--- src/rtl/mem_port_arbiter_pkg.sv ---
// mem_port_arbiter_pkg: shared types, address origin and FSM encodings for the RAM port arbiter
package mem_port_arbiter_pkg;
  typedef logic [63:0] reg_t;
  localparam reg_t PC_START = 64'h8000_0000;
  localparam logic [1:0] ARB_IDLE     = 2'd0;
  localparam logic [1:0] ARB_WAIT_IF  = 2'd1;
  localparam logic [1:0] ARB_WAIT_MEM = 2'd2;
  function automatic reg_t ram_index(reg_t addr, reg_t base);
    return (addr - base) >> 3;
  endfunction
endpackage

--- src/rtl/mem_port_arbiter_if.sv ---
// mem_port_arbiter_if: fetch, load/store and RAM-side signals of the shared RAM port
interface mem_port_arbiter_if;
  import mem_port_arbiter_pkg::*;
  logic if_req_valid, if_req_ready, if_resp_valid, if_resp_err;
  reg_t if_addr, if_rdata;
  logic mem_req_valid, mem_req_ready, mem_we, mem_resp_valid, mem_resp_err;
  reg_t mem_addr, mem_wdata, mem_wmask, mem_rdata;
  logic ram_en, ram_wen;
  reg_t ram_idx, ram_wdata, ram_wmask, ram_rdata;
  modport slave (
    input  if_req_valid, if_addr, mem_req_valid, mem_we, mem_addr, mem_wdata, mem_wmask, ram_rdata,
    output if_req_ready, if_resp_valid, if_resp_err, if_rdata,
    output mem_req_ready, mem_resp_valid, mem_resp_err, mem_rdata,
    output ram_en, ram_idx, ram_wen, ram_wdata, ram_wmask
  );
  modport master (
    output if_req_valid, if_addr, mem_req_valid, mem_we, mem_addr, mem_wdata, mem_wmask, ram_rdata,
    input  if_req_ready, if_resp_valid, if_resp_err, if_rdata,
    input  mem_req_ready, mem_resp_valid, mem_resp_err, mem_rdata,
    input  ram_en, ram_idx, ram_wen, ram_wdata, ram_wmask
  );
endinterface

--- src/rtl/arb_prio_sel.sv ---
// arb_prio_sel: data-first priority with a forced fetch grant once the MEM streak is full
module arb_prio_sel (
  input  logic if_v,
  input  logic mem_v,
  input  logic streak_full,
  output logic grant_if,
  output logic grant_mem
);
  assign grant_if  = if_v && (!mem_v || streak_full);
  assign grant_mem = mem_v && !(if_v && streak_full);
endmodule

--- src/rtl/mem_port_arbiter.sv ---
// mem_port_arbiter: shares one 64-bit RAM port between fetch and load/store with one-cycle responses
module mem_port_arbiter
  import mem_port_arbiter_pkg::*;
#(
  parameter int   MAX_STREAK = 3,
  parameter reg_t BASE_ADDR  = PC_START
) (
  input logic clk,
  input logic rst,
  mem_port_arbiter_if.slave bus
);
  localparam int SW = $clog2(MAX_STREAK + 1);
  logic [1:0] state_q, state_d;
  logic [SW-1:0] streak_q, streak_d;
  logic err_q, err_d, we_q, we_d;
  logic idle, grant_if, grant_mem, grant, legal, wait_if, wait_mem;
  reg_t addr;
  assign idle = rst && state_q == ARB_IDLE;
  arb_prio_sel u_sel (
    .if_v       (idle && bus.if_req_valid),
    .mem_v      (idle && bus.mem_req_valid),
    .streak_full(streak_q == SW'(MAX_STREAK)),
    .grant_if   (grant_if),
    .grant_mem  (grant_mem)
  );
  assign grant = grant_if || grant_mem;
  assign addr  = grant_mem ? bus.mem_addr : bus.if_addr;
  assign legal = addr >= BASE_ADDR;
  always_comb begin
    state_d  = grant_if ? ARB_WAIT_IF : grant_mem ? ARB_WAIT_MEM : ARB_IDLE;
    err_d    = grant && !legal;
    we_d     = grant_mem && bus.mem_we;
    streak_d = (!bus.if_req_valid || grant_if) ? '0 :
               (grant_mem && streak_q != SW'(MAX_STREAK)) ? streak_q + 1'b1 : streak_q;
  end
  always_ff @(posedge clk or negedge rst) begin
    if (!rst) begin
      state_q  <= ARB_IDLE;
      streak_q <= '0;
      err_q    <= 1'b0;
      we_q     <= 1'b0;
    end else begin
      state_q  <= state_d;
      streak_q <= streak_d;
      err_q    <= err_d;
      we_q     <= we_d;
    end
  end
  assign bus.if_req_ready  = grant_if;
  assign bus.mem_req_ready = grant_mem;
  assign bus.ram_en    = grant && legal;
  assign bus.ram_idx   = bus.ram_en ? ram_index(addr, BASE_ADDR) : '0;
  assign bus.ram_wen   = bus.ram_en && we_d;
  assign bus.ram_wdata = bus.ram_wen ? bus.mem_wdata : '0;
  assign bus.ram_wmask = bus.ram_wen ? bus.mem_wmask : '0;
  // Responses are gated by rst so reset silences them before the state flop clears
  assign wait_if  = rst && state_q == ARB_WAIT_IF;
  assign wait_mem = rst && state_q == ARB_WAIT_MEM;
  assign bus.if_resp_valid  = wait_if;
  assign bus.if_resp_err    = wait_if && err_q;
  assign bus.if_rdata       = (wait_if && !err_q) ? bus.ram_rdata : '0;
  assign bus.mem_resp_valid = wait_mem;
  assign bus.mem_resp_err   = wait_mem && err_q;
  assign bus.mem_rdata      = (wait_mem && !err_q && !we_q) ? bus.ram_rdata : '0;
endmodule
--- src/flat_wrapper.sv ---
// flat-port wrapper written by rule: the top's interface ports become plain ports
module mem_port_arbiter_flat import mem_port_arbiter_pkg::*;
#(
  parameter int   MAX_STREAK = 3,
  parameter reg_t BASE_ADDR  = PC_START
)
  (clk, rst, bus_if_req_valid, bus_if_addr, bus_mem_req_valid, bus_mem_we, bus_mem_addr, bus_mem_wdata, bus_mem_wmask, bus_ram_rdata, bus_if_req_ready, bus_if_resp_valid, bus_if_resp_err, bus_if_rdata, bus_mem_req_ready, bus_mem_resp_valid, bus_mem_resp_err, bus_mem_rdata, bus_ram_en, bus_ram_idx, bus_ram_wen, bus_ram_wdata, bus_ram_wmask);
  mem_port_arbiter_if bus_i ();
  input logic clk;
  input logic rst;
  input wire logic [$bits(bus_i.if_req_valid)-1:0] bus_if_req_valid;
  input wire logic [$bits(bus_i.if_addr)-1:0] bus_if_addr;
  input wire logic [$bits(bus_i.mem_req_valid)-1:0] bus_mem_req_valid;
  input wire logic [$bits(bus_i.mem_we)-1:0] bus_mem_we;
  input wire logic [$bits(bus_i.mem_addr)-1:0] bus_mem_addr;
  input wire logic [$bits(bus_i.mem_wdata)-1:0] bus_mem_wdata;
  input wire logic [$bits(bus_i.mem_wmask)-1:0] bus_mem_wmask;
  input wire logic [$bits(bus_i.ram_rdata)-1:0] bus_ram_rdata;
  output wire logic [$bits(bus_i.if_req_ready)-1:0] bus_if_req_ready;
  output wire logic [$bits(bus_i.if_resp_valid)-1:0] bus_if_resp_valid;
  output wire logic [$bits(bus_i.if_resp_err)-1:0] bus_if_resp_err;
  output wire logic [$bits(bus_i.if_rdata)-1:0] bus_if_rdata;
  output wire logic [$bits(bus_i.mem_req_ready)-1:0] bus_mem_req_ready;
  output wire logic [$bits(bus_i.mem_resp_valid)-1:0] bus_mem_resp_valid;
  output wire logic [$bits(bus_i.mem_resp_err)-1:0] bus_mem_resp_err;
  output wire logic [$bits(bus_i.mem_rdata)-1:0] bus_mem_rdata;
  output wire logic [$bits(bus_i.ram_en)-1:0] bus_ram_en;
  output wire logic [$bits(bus_i.ram_idx)-1:0] bus_ram_idx;
  output wire logic [$bits(bus_i.ram_wen)-1:0] bus_ram_wen;
  output wire logic [$bits(bus_i.ram_wdata)-1:0] bus_ram_wdata;
  output wire logic [$bits(bus_i.ram_wmask)-1:0] bus_ram_wmask;
  assign bus_i.if_req_valid = bus_if_req_valid;
  assign bus_i.if_addr = bus_if_addr;
  assign bus_i.mem_req_valid = bus_mem_req_valid;
  assign bus_i.mem_we = bus_mem_we;
  assign bus_i.mem_addr = bus_mem_addr;
  assign bus_i.mem_wdata = bus_mem_wdata;
  assign bus_i.mem_wmask = bus_mem_wmask;
  assign bus_i.ram_rdata = bus_ram_rdata;
  assign bus_if_req_ready = bus_i.if_req_ready;
  assign bus_if_resp_valid = bus_i.if_resp_valid;
  assign bus_if_resp_err = bus_i.if_resp_err;
  assign bus_if_rdata = bus_i.if_rdata;
  assign bus_mem_req_ready = bus_i.mem_req_ready;
  assign bus_mem_resp_valid = bus_i.mem_resp_valid;
  assign bus_mem_resp_err = bus_i.mem_resp_err;
  assign bus_mem_rdata = bus_i.mem_rdata;
  assign bus_ram_en = bus_i.ram_en;
  assign bus_ram_idx = bus_i.ram_idx;
  assign bus_ram_wen = bus_i.ram_wen;
  assign bus_ram_wdata = bus_i.ram_wdata;
  assign bus_ram_wmask = bus_i.ram_wmask;
  mem_port_arbiter #(.MAX_STREAK(MAX_STREAK), .BASE_ADDR(BASE_ADDR)) u_core (.clk(clk), .rst(rst), .bus(bus_i));
endmodule
--- config.mk ---
export PLATFORM = asap7
export DESIGN_NAME = mem_port_arbiter_flat
export DESIGN_NICKNAME = d
export VERILOG_FILES = /design/src/rtl/mem_port_arbiter_pkg.sv /design/src/rtl/mem_port_arbiter_if.sv /design/src/rtl/arb_prio_sel.sv /design/src/rtl/mem_port_arbiter.sv /design/src/flat_wrapper.sv
export SDC_FILE = /design/constraint.sdc
export NUM_CORES = 1
export LEC_CHECK = 0
export ABC_AREA = 1
export BUFFER_PORTS_ARGS = -buffer_cell BUFx2_ASAP7_75t_R
export CAP_MARGIN = 40
export CORE_AREA = 1 1 21.6 21.8
export CORNER = TC
export DETAILED_ROUTE_END_ITERATION = 16
export DIE_AREA = 0 0 22.6 22.8
export GPL_ROUTABILITY_DRIVEN = 0
export PLACE_DENSITY = 0.56
export SETUP_SLACK_MARGIN = 20.0
export SLEW_MARGIN = 20
export SYNTH_ARGS = -nofsm -noshare
export SYNTH_HDL_FRONTEND = slang
export SYNTH_SLANG_ARGS = --single-unit
--- constraint.sdc ---
# times in ps, capacitances in fF
create_clock -name clk -period 780 [get_ports clk]
set_clock_uncertainty 15 [all_clocks]
set_input_delay 156 -clock clk [delete_from_list [all_inputs] [get_ports clk]]
set_output_delay 156 -clock clk [all_outputs]
set_load 1 [all_outputs]
Yosys cells after proc, flatten, opt, wreduce, memory -nomap -nowiden
Index checks and enable logic that the tools add are counted.
{ "op_classes": {"n_addsub": 2, "eq_ne": 4, "n_lt_le_gt_ge": 1, "mux": 10, "n_reduce_logical": 29} }
{ "op_table": {"columns": ["operator", "count"], "rows": [
  ["64-bit two-way mux", 5],
  ["64-bit by 32-bit >= comparator with 1-bit output, second input constant", 1],
  ["64-bit by 32-bit subtractor with 64-bit output, second input constant", 1],
  ["61-bit two-way mux", 1],
  ["1-bit logical AND", 18],
  ["2-bit two-way mux", 4],
  ["1-bit zero test", 6],
  ["2-bit == test, second input constant", 2],
  ["1-bit logical OR", 3],
  ["2-bit by 1-bit adder with 2-bit output, second input constant", 1],
  ["2-bit by 1-bit == test with 1-bit output, second input constant", 1],
  ["2-bit zero test", 1],
  ["2-bit inequality test, second input constant", 1],
  ["2-bit nonzero test", 1]
]} }
{ "totals": {"out_inout_bits": 328, "regBits": 6, "input_bits": 325} }

Longest topological paths before layout
Gate-level depths: netlist of run 1.
{ "logic_depth": {"word_depth": 11, "depth_mapped": 16, "depth_no_buf": 12} }

Modules after synthesis
From an unflattened synthesis of run 1, not the netlist that was laid out.
{ "unflattened": {"cells_unflattened": 897, "hier_area_um2": 84.506} }
{ "modules_own_cells": {"columns": ["mod", "area_each_um2", "cells_per_inst", "seq_area_each_um2", "n_inst"], "rows": [
  ["mem_port_arbiter", 84.097, 892, 2.274, 1],
  ["arb_prio_sel", 0.408, 5, 0.000, 1]
]} }

Least setup slack after synthesis of run 1
OpenSTA, ideal clock, no wires.
{ "synth_path": {"path_type": "input to output", "from": "input bus_mem_req_valid", "to": "output bus_ram_wdata[44]", "required_ps": 609.0, "stages": 14, "arrival_ps": 499.4, "slack_ps": 109.6, "n_path_buf": 3, "cell_sequence": "INVx1 -> NOR3x2 -> BUFx6f -> NAND3x1 -> NAND2x1 -> NAND2x1 -> NOR2x1 -> NAND2x1 -> NOR2x2 -> NAND2x2 -> OAI21x1 -> BUFx4f -> BUFx6f -> NOR2x2"} }
{ "synth_between": {"elab_chain_len": 8, "word_cells_on_any_way": 12, "cone_classes": "order compare: 1; mux: 2; reduce/logical: 9"} }
{ "synth_rtl": {"columns": ["element", "line_no", "source"], "rows": [
  ["from (decl)", "flat_wrapper.sv:13", "input wire logic [$bits(bus_i.mem_req_valid)-1:0] bus_mem_req_valid;"],
  ["1-bit logical AND *", "mem_port_arbiter.sv:21", ".mem_v (idle && bus.mem_req_valid),"],
  ["branches (longest 5 deep; another with 64-bit by 32-bit >= comparator with 1-bit output)", null, null],
  ["1-bit logical AND *", "mem_port_arbiter.sv:53", "assign bus.ram_wen = bus.ram_en && we_d;"],
  ["64-bit two-way mux *", "mem_port_arbiter.sv:54", "assign bus.ram_wdata = bus.ram_wen ? bus.mem_wdata : '0;"],
  ["to (decl)", "flat_wrapper.sv:30", "output wire logic [$bits(bus_i.ram_wdata)-1:0] bus_ram_wdata;"]
]} }
Mark *: on every way between the ends.

Final worst setup path of run 1
{ "layout_path": {"from": "input bus_if_req_valid", "to": "output bus_ram_wmask[61]"} }
{ "layout_between": {"elab_chain_len": 9, "word_cells_on_any_way": 12, "cone_classes": "order compare: 1; mux: 2; reduce/logical: 9"} }
{ "layout_rtl": {"columns": ["element", "line_no", "source"], "rows": [
  ["from (decl)", "flat_wrapper.sv:11", "input wire logic [$bits(bus_i.if_req_valid)-1:0] bus_if_req_valid;"],
  ["1-bit logical AND *", "mem_port_arbiter.sv:20", ".if_v (idle && bus.if_req_valid),"],
  ["1-bit logical AND", "arb_prio_sel.sv:10", "assign grant_mem = mem_v && !(if_v && streak_full);"],
  ["1-bit zero test", "arb_prio_sel.sv:10", null],
  ["1-bit logical AND", "arb_prio_sel.sv:10", null],
  ["64-bit two-way mux", "mem_port_arbiter.sv:27", "assign addr = grant_mem ? bus.mem_addr : bus.if_addr;"],
  ["64-bit by 32-bit >= comparator with 1-bit output", "mem_port_arbiter.sv:28", "assign legal = addr >= BASE_ADDR;"],
  ["1-bit logical AND", "mem_port_arbiter.sv:51", "assign bus.ram_en = grant && legal;"],
  ["1-bit logical AND *", "mem_port_arbiter.sv:53", null],
  ["64-bit two-way mux *", "mem_port_arbiter.sv:55", "assign bus.ram_wmask = bus.ram_wen ? bus.mem_wmask : '0;"],
  ["to (decl)", "flat_wrapper.sv:31", "output wire logic [$bits(bus_i.ram_wmask)-1:0] bus_ram_wmask;"]
]} }
Mark *: on every way between the ends. The rest lies on a longest branch, timed or not.

==> results of run 1 <==
## synth_stat cells, types with 2 or more instances
| cell | count | area [um2] |
|---|---|---|
| NOR2x2 | 32 | 4.67 |
| NAND2x1 | 67 | 5.86 |
| NAND3x1 | 32 | 5.13 |
| OR2x2 | 2 | 0.175 |
| BUFx2 | 38 | 2.77 |
| BUFx6f | 8 | 1.17 |
| NOR2x1 | 171 | 15.0 |
| INVx1 | 223 | 9.75 |
| BUFx4f | 9 | 1.05 |
| BUFx3 | 11 | 0.962 |
| XNOR2x2 | 4 | 0.642 |
| NAND2x2 | 4 | 0.583 |
| OA21x2 | 4 | 0.408 |
| OAI21x1 | 70 | 8.16 |
| AO21x1 | 36 | 3.15 |
| XOR2x2 | 11 | 1.76 |
| AND3x1 | 69 | 6.04 |
| AND2x2 | 67 | 5.86 |
| DFFASRHQNx1 | 6 | 2.27 |
| AOI21x1 | 16 | 1.87 |
## worst paths after layout
| kind | start | endpoint | cells past startpoint |
|---|---|---|---|
| worst max-delay path | bus_if_req_valid | bus_ram_wmask[61] | 15 |
| worst min-delay path | u_core.streak_q[1] | u_core.streak_q[1] | 2 |
| worst max register to register | u_core.streak_q[0] | u_core.err_q | 11 |
| worst min register to register | u_core.streak_q[1] | u_core.streak_q[1] | 2 |
| max in group asynchronous | rst | u_core.we_q | 2 |
| min in group asynchronous | rst | u_core.streak_q[1] | 2 |
## final cells by class
| class | instances | area, um2 | area share |
|---|---|---|---|
| clock buffers | 3 | 0.306 | 0.00234 |
| inverters | 225 | 9.90 | 0.0757 |
| multi-input cells | 587 | 61.7 | 0.471 |
| flip-flops and latches | 6 | 2.27 | 0.0174 |
| well taps | 152 | 4.43 | 0.0339 |
| tie cells | 9 | 0.394 | 0.00301 |
| repair buffers | 678 | 51.8 | 0.396 |
## metal layers
| metal | global-route usage | vias up | share of wire |
|---|---|---|---|
| M2 | 0.164 | 4670 | 0.30 |
| M4 | 0.0534 | 400 | 0.14 |
| M5 | 0.0752 | 0 | 0.14 |
| M7 | 0 | - | 0 |
| M1 | - | 3819 | - |
| M6 | 0 | 0 | 0 |
| M3 | 0.163 | 812 | 0.41 |
## per-stage QoR
stage	util	cells	instance area [um2]	hold WS (ps)	total power, mW
after floorplan	-	893	78.2	63.5	0.103
after CTS	0.300	1647	127	67.3	0.174
after global routing	0.310	1660	131	70.6	0.188
after global placement	0.299	1643	126	66.2	0.162
after detailed placement	0.299	1643	126	65.8	0.163
final	0.310	1660	131	67.5	0.179
## power groups by stage
stage	combinational, mW	clock [mW]	sequential, mW
final	0.159	0.00979	0.0103
after global routing	0.167	0.0103	0.0104
after CTS	0.154	0.00998	0.0103
after detailed placement	0.153	0	0.0104
after global placement	0.152	0	0.0104
after floorplan	0.0930	0	0.0102
## state kept, by name, indices dropped and copies added (netlist names)
name,flops
u_core.we_q,1
u_core.err_q,1
u_core.state_q,2
u_core.streak_q,2
## cell families (layout without fill, tap and decap cells)
group           after synthesis  in the layout  share of synthesized area
simple gates                446            446                      0.561
buf+inv                     291            906                      0.203
compound gates              126            126                      0.174
xor+xnor                     15             15                     0.0309
flops                         6              6                     0.0292
other cells                   2              9                    0.00112
## critical path: stages
cell     delay, ps
BUFx2           21
NAND2x2         15
BUFx10          31
NAND3x2         48
NAND2x1         19
NAND2x1         24
NOR2x1          23
NAND2x1         19
NOR2x1          19
NAND2x2         25
OAI21x1         15
BUFx6f          26
BUFx12f         31
NOR2x1          17
BUFx2           25
## layout by cell type (no fill, tap or decap), types with 4 or more instances in the layout
cell	n
DFFASRHQNx1	6
NAND2x1	67
NAND3x1	23
BUFx3	21
AOI21x1	16
XOR2x2	11
TIEHIx1	6
INVx1	222
NOR2x1	158
BUFx2	643
BUFx6f	4
OAI21x1	70
NAND3x2	9
XNOR2x2	4
NOR2x2	45
AND3x1	69
AND2x2	67
OA21x2	4
AO21x1	36
NAND2x2	4
## what timing repair did
item / CTS / global route
setup endpoints to repair: 43 / 177
cloned: 0 / 2
pin swaps: 2 / 21
resized for setup: 4 / 40
setup buffers: 1 / 11
==> summary.md, run 1 <==
| Metric | Value |
|---|---|
| Outcome | `complete, no violations` |
| First-pass GRT wire length | `5780 um` |
| DR vias | `9,701` |
| RSZ-0062 raised after global routing | `true` |
| ANT cells | `0` |
| M4 wire len | `598 um` |
| Ys flop type | `DFFASRHQNx1` |
| Final setup fails | `0` |
| Unique masters post-synth | `26` |
| DRT Pass-1 Iters | `3` |
| Remaining antenna violation count | `0` |
| Clk network pwr share | `0.055` |
| Flop pwr share | `0.058` |
| Cell Rows | `76` |
| PortBufs | `643` |
| P_sw | `0.0894 mW` |
| Die area | `515 um2` |
| Vias per cell | `5.84` |
| Worst slack, placed | `9.05 ps` |
| CTS tree | `built` |
| Depth of the CTS H-tree | `1` |
| Reg2Reg Setup Slack | `375 ps` |
| Die Wd | `22.6 um` |
| TritonCTS Buffers | `3` |
| Clock latency on the worst-skew pair | `45 ps` |
| Final hold vios | `0` |
| Worst-path clk slew | `11 ps` |
| Minimum clock period | `752 ps` |
| Syn Area/Cell | `0.0879 um2` |
| Cell Int Power | `0.0892 mW` |
| Worst slew pin tran | `179 ps` |
| Global-route usage over all layers | `0.0913` |
| Crit start category | `input port` |
| Fillers | `2,220` |
| Area grow syn2layout | `67.9%` |
| # hold bufs at CTS | `0` |
| Number of global-route vias before repair | `9,430` |
| Root buffer cell | `BUFx4` |
| Sw Share | `0.500` |
| Req. time, crit path | `609 ps` |
| CP arrival | `581 ps` |
| Syn. warnings | `1` |
| DR WL M3 | `1720 um` |
| WL M2 | `1270 um` |
| Drt drc | `0` |
| Relative slew slack | `0.440` |
| Starting density of the core | `0.185` |
| # nets final | `1,835` |
| Peak VDD IR | `542 uV` |
| Power per cell area | `1370 nW/um2` |
| Initial DRC count | `149` |
| CTS Buffer Depth | `2` |
| Core ar. | `422 um2` |
| Flops & latches, synth | `6` |
| Leakage | `127 nW` |
| Combinational share of power | `0.887` |
| Congestion Overflow GR | `0` |
| Clock sinks | `6` |
| DR WL/cell | `2.50 um` |
| Sequential area share after synthesis | `0.0292` |
| Max-slew violations | `0` |
| Worst setup EP type | `output port` |
| Mapped cell area | `77.9 um2` |
| CP Class | `input port to output port` |
| Setup WS post-layout | `27.5 ps` |
| Worst Path Max Fanout | `36` |
| Max-Cap Viols | `0` |
| I/O pin count | `653` |
| Drt total wl | `4160 um` |
| Share of synthesized registers carrying an async set or reset | `1.00` |
| Die height | `22.8 um` |
| Dpl hpwl | `3750 um` |
| Cell count after synthesis | `886` |
| Min-Delay Path Class | `register to register` |
| Total negative slack | `0 ps` |
| Share of layout cells above drive strength 1 | `0.551` |
| Max frequency | `1.33 GHz` |
| Largest net degree at the start of global routing | `67` |
| Part of the cycle the worst path needs | `0.965` |
(Power assumes the default switching activity.)
==> run 2: changes to the inputs <==
--- a/config.mk
+++ b/config.mk
@@ -13,7 +13,6 @@
 export DETAILED_ROUTE_END_ITERATION = 16
 export DIE_AREA = 0 0 22.6 22.8
 export GPL_ROUTABILITY_DRIVEN = 0
-export PLACE_DENSITY = 0.56
 export SETUP_SLACK_MARGIN = 20.0
 export SLEW_MARGIN = 20
 export SYNTH_ARGS = -nofsm -noshare
==> run 2 against run 1 <==
- the flow now finishes with violations (setup timing)
- setup slack worse by 40 ps
- hold slack better by 0.16 ps
- flip-flop and latch count unchanged
- cell area down 0.46%
- register-to-register slack worse by 55 ps
- critical endpoint is now bus_ram_idx[11]
- largest power group unchanged
==> summary.md, run 2 (synthesis gave the netlist of run 1 again) <==
| Metric | Value |
|---|---|
| Outcome | `finished with violations` |
| Failing checks | `setup timing` |
| Die height | `22.8 um` |
| Die area | `515 um2` |
| Minimum clock period | `792 ps` |
| Max-Cap Viols | `0` |
| Post-route cell area | `130 um2` |
| Hold WS | `67.7 ps` |
| Fillers | `2,091` |
| Number of global-route vias before repair | `9,542` |
| Largest net degree at the start of global routing | `67` |
| Max frequency | `1.26 GHz` |
| Worst Path Max Fanout | `62` |
| Initial DRC count | `123` |
| Final hold vios | `0` |
| Core ar. | `422 um2` |
| Global-route usage over all layers | `0.0906` |
| # nets final | `1,848` |
| Largest regs | `u_core.state_q (2), u_core.streak_q (2)` |
| Die Wd | `22.6 um` |
| Dpl cell area | `128 um2` |
| Worst-path clk slew | `11 ps` |
| Part of the cycle the worst path needs | `1.02` |
| First-pass GRT wire length | `5730 um` |
| Vias per cell | `5.83` |
| I/O pin count | `653` |
| Crit start category | `input port` |
| Worst slack, placed | `35.9 ps` |
| Area grow syn2layout | `67.1%` |
| Commonest non-fill, non-tap cell in the layout | `BUFx2` |
| ANT cells | `0` |
| Relative slew slack | `0.229` |
| Clock latency on the worst-skew pair | `45 ps` |
| Leakage | `126 nW` |
| Dpl hpwl | `3770 um` |
| DR WL/cell | `2.48 um` |
| CP arrival | `621 ps` |
| Max-slew violations | `0` |
| Clock sinks | `6` |
| Share of layout cells above drive strength 1 | `0.544` |
| Drt drc | `0` |
| Starting density of the core | `0.185` |
| Final Non-Filler Cells | `1,673` |
| Worst slew pin tran | `247 ps` |
| Power per cell area | `1360 nW/um2` |
| Inst Count DP | `1,661` |
| Worst setup EP type | `output port` |
| Peak VDD IR | `546 uV` |
| Final setup fails | `59` |
| Cell Rows | `76` |
| Root buffer cell | `BUFx4` |
| DRT Pass-1 Iters | `4` |
| RSZ-0062 raised after global routing | `true` |
| CTS tree | `built` |
| PortBufs | `643` |
| CP Class | `input port to output port` |
| Pwr Total | `0.177 mW` |
| Req. time, crit path | `609 ps` |
| R2R depth | `12` |
| Hold path depth | `2` |
| Most frequent cells in the layout | `BUFx2 (643), INVx1 (223), NOR2x1 (171)` |
| Congestion Overflow GR | `0` |
| CTS Buffer Depth | `2` |
| DR vias | `9,757` |
| Drt total wl | `4160 um` |
| Setup WS post-layout | `-12.3 ps` |
| # hold bufs at CTS | `0` |
| Final core occ | `0.308` |
| Min-Delay Path Class | `register to register` |
| TritonCTS Buffers | `3` |
| Total negative slack | `-389 ps` |
| Remaining antenna violation count | `0` |
| Depth of the CTS H-tree | `1` |
-- run 2: cell types whose count changed in the layout (fill, tap and decap cells not counted), sizes merged --
cell,before,now
BUF,681,694
-- run 2: where the power goes --
group	leakage, nW	switching, mW	total, mW	internal (mW)
Clock	0.358	0.00290	0.00973	0.00683
Combinational	125	0.0839	0.157	0.0734
Sequential	0.910	0.00189	0.0103	0.00842
-- run 2: final timing paths --
path | start | to | slack, ps
worst max-delay path | bus_if_req_valid | bus_ram_idx[11] | -12
worst min-delay path | u_core.streak_q[1] | u_core.streak_q[1] | 68
worst max register to register | u_core.streak_q[0] | u_core.err_q | 320
worst min register to register | u_core.streak_q[1] | u_core.streak_q[1] | 68
max in group asynchronous | rst | u_core.state_q[0] | 623
min in group asynchronous | rst | u_core.err_q | 109
-- run 2: timing repair --
item / 4_1_cts / 5_1_grt
gates resized for setup: 0 / 17
setup buffers: 0 / 8
endpoints found under the setup margin: 0 / 182
-- run 2: area by class of cell --
type	count	area [um2]	area share
Multi-Input combinational cell	587	60.6	0.466
Timing Repair Buffer	691	52.3	0.401
Inverter	225	9.89	0.0759
Tap cell	152	4.43	0.0340
Sequential cell	6	2.27	0.0175
Tie cell	9	0.394	0.00302
Clock buffer	3	0.306	0.00235
-- run 2: layer usage --
| layer | track usage | routed length, um | vias to the layer above | part of all wire |
|---|---|---|---|---|
| M7 | 0 | 0 | - | 0 |
| M6 | 0 | 0 | 0 | 0 |
| M5 | 0.0599 | 474 | 2 | 0.11 |
| M4 | 0.0608 | 657 | 400 | 0.16 |
| M3 | 0.170 | 1780 | 864 | 0.43 |
| M2 | 0.159 | 1240 | 4642 | 0.30 |
| M1 | - | - | 3849 | - |
-- run 2: critical path, cell delays in order --
cell and delay [ps]:
BUFx2 21, NAND2x2 15, BUFx24 32, NAND3x2 54, NAND2x1 20, NAND2x1 26
NOR2x1 23, NAND2x1 19, NOR2x1 20, NAND2x2 16, BUFx3 24, OAI21x1 21
BUFx5 51, NOR2x1 17, BUFx2 22
==> run 3: changes to the inputs <==
--- a/config.mk
+++ b/config.mk
@@ -8,11 +8,14 @@
 export ABC_AREA = 1
 export BUFFER_PORTS_ARGS = -buffer_cell BUFx2_ASAP7_75t_R
 export CAP_MARGIN = 40
-export CORE_AREA = 1 1 21.6 21.8
+export CELL_PAD_IN_SITES_DETAIL_PLACEMENT = 0
+export CELL_PAD_IN_SITES_GLOBAL_PLACEMENT = 1
+export CORE_AREA = 1 1 21.4 21.6
 export CORNER = TC
 export DETAILED_ROUTE_END_ITERATION = 16
-export DIE_AREA = 0 0 22.6 22.8
+export DIE_AREA = 0 0 22.4 22.6
 export GPL_ROUTABILITY_DRIVEN = 0
+export PLACE_DENSITY_LB_ADDON = 0.1
 export SETUP_SLACK_MARGIN = 20.0
 export SLEW_MARGIN = 20
 export SYNTH_ARGS = -nofsm -noshare
==> run 3 against run 2 <==
- setup slack improved by 48 ps
- the flow now finishes without violations
- register-to-register slack better by 54 ps
- flip-flop and latch count is the same
- via count down 2.6%
- first-iteration DRC count down 28%
==> summary.md, run 3 (synthesis gave the netlist of run 1 again) <==
| Metric | Value |
|---|---|
| Final Non-Filler Cells | `1,684` |
| Vias per cell | `5.64` |
| Clock sinks | `6` |
| Crit start category | `input port` |
| PortBufs | `643` |
| M2 Usage GRT | `0.172` |
| Depth of the CTS H-tree | `1` |
| Drt drc | `0` |
| Initial DRC count | `88` |
| Worst Path Max Fanout | `29` |
| Max-Cap Viols | `0` |
| Worst slack, placed | `4.37 ps` |
| Starting density of the core | `0.187` |
| DR vias | `9,506` |
| I/O pin count | `653` |
| Slowest CP cell | `BUFx4` |
| Inst Count DP | `1,655` |
| Outcome | `complete, no violations` |
| Setup WS post-layout | `36.1 ps` |
| Req. time, crit path | `609 ps` |
| Core ar. | `418 um2` |
| First-pass GRT wire length | `5850 um` |
| Remaining antenna violation count | `0` |
| Commonest non-fill, non-tap cell in the layout | `BUFx2` |
| Root buffer cell | `BUFx4` |
| CP arrival | `573 ps` |
| Global-route usage over all layers | `0.0956` |
| R2R depth | `12` |
| Number of global-route vias before repair | `9,030` |
| M3 Usage GRT | `0.178` |
| Area grow syn2layout | `68.1%` |
| Final setup fails | `0` |
| Worst-path clk slew | `11 ps` |
| CTS Buffer Depth | `2` |
| Most frequent cells in the layout | `BUFx2 (642), INVx1 (223), NOR2x1 (170)` |
| Part of the cycle the worst path needs | `0.954` |
| Crit path buf inv count | `6` |
| Dpl hpwl | `3800 um` |
| Total negative slack | `0 ps` |
| TritonCTS Buffers | `3` |
| Peak VDD IR | `486 uV` |
| ANT cells | `0` |
| Die Wd | `22.4 um` |
| M4 usage | `0.0675` |
| Reg2reg start | `u_core.streak_q[0]` |
| Congestion Overflow GR | `0` |
| Hold path depth | `2` |
| DRT Pass-1 Iters | `2` |
| CP peak stage delay | `32 ps` |
| Minimum clock period | `744 ps` |
| DR WL/cell | `2.53 um` |
| Hold path endpoint | `u_core.streak_q[1]` |
| Max-slew violations | `0` |
| Drt total wl | `4260 um` |
| Clock latency on the worst-skew pair | `45 ps` |
| Leakage | `129 nW` |
| Relative slew slack | `0.402` |
| Power per cell area | `1370 nW/um2` |
| RSZ-0062 raised after global routing | `false` |
| Worst path cell trace | `BUFx3 -> NAND2x2 -> NOR2x1 -> NAND2x1 -> BUFx10 -> OAI21x1 -> NAND2x1 -> NAND2x1 -> NOR2x1 -> NAND2x1 -> NOR2x1 -> NAND2x2 -> OAI21x1 -> BUFx3 -> BUFx4 -> BUFx3 -> NOR2x1 -> BUFx2` |
| Largest net degree at the start of global routing | `67` |
| Die height | `22.6 um` |
| Hold path startpoint | `u_core.streak_q[1]` |
| Cell Rows | `76` |
| Die area | `506 um2` |
| Max frequency | `1.34 GHz` |
| Pwr Total | `0.179 mW` |
| Min-Delay Path Class | `register to register` |
| Top delay family on crit path | `simple AND/OR/NAND/NOR gates` |
| Largest regs | `u_core.state_q (2), u_core.streak_q (2)` |
| CP Class | `input port to output port` |
| Worst setup EP type | `output port` |
| Share of layout cells above drive strength 1 | `0.544` |
| Reg2reg end | `u_core.err_q` |
| # nets final | `1,859` |
| Final hold vios | `0` |
| Reg2Reg Setup Slack | `374 ps` |
| Grt peak-use layer | `M3` |
| Worst slew pin tran | `191 ps` |
| Final core occ | `0.314` |
| CTS tree | `built` |
[run 3: cell count changes in the layout (fill, tap and decap cells not counted), sizes merged]
cell / previous run / this run
BUF: 694 / 705
[run 3: routing by layer]
metal | vias to the layer above | routed length [um]
M7 | - | 0
M6 | 0 | 0
M5 | 0 | 478
M4 | 387 | 634
M3 | 754 | 1790
M2 | 4489 | 1360
M1 | 3876 | -
[run 3: layout make-up]
cell class | count | area (um2)
Tap cell | 152 | 4.43
Sequential cell | 6 | 2.27
Clock buffer | 3 | 0.306
Fill cell | 2433 | 287
Tie cell | 9 | 0.394
Timing Repair Buffer | 702 | 53.9
Inverter | 225 | 9.89
Multi-Input combinational cell | 587 | 59.8
[run 3: power breakdown]
part / switching [mW] / total [mW] / internal [mW] / leakage [nW]
Combinational: 0.0828 / 0.159 / 0.0758 / 128
Sequential: 0.00189 / 0.0103 / 0.00842 / 0.910
Clock: 0.00310 / 0.00994 / 0.00684 / 0.358
[run 3: per-stage QoR]
stage | hold slack [ps] | instance area [um2]
after floorplan | 63.5 | 78.2
after global placement | 66.9 | 128
after detailed placement | 65.9 | 128
after CTS | 67.2 | 128
after global routing | 69.5 | 131
final | 67.1 | 131
[run 3: worst register-to-register path, stage delays in order (launching register included)]
cell and delay (ps):
DFFASRHQNx1 74, NOR2x2 22, NAND2x2 15, BUFx10 40, NAND3x1 68, NAND2x1 19, NAND2x1 23, NOR2x1 20
NAND2x1 24, NOR2x1 21, NAND2x2 24, BUFx3 24, NOR3x1 11
[run 3: how the worst max path moves through the flow]
stage                       from                end  slack (ps)  cells after the start
2_1_floorplan  bus_mem_req_valid  bus_ram_wdata[44]         110                     14
3_3_place_gp                 rst  bus_ram_wmask[43]           8                     17
3_5_place_dp                 rst  bus_ram_wmask[43]           4                     17
4_1_cts                      rst   bus_ram_wdata[5]          20                     18
5_1_grt                      rst  bus_ram_wmask[43]          20                     17
6_report                     rst  bus_ram_wdata[56]          36                     18
[run 3: what timing repair did]
item | CTS | global route
pin swaps | 0 | 21
hold buffers | 0 | 0
endpoints found under the setup margin | 104 | 152
gates cloned | 0 | 1
setup buffers | 3 | 22
gates resized for setup | 2 | 11
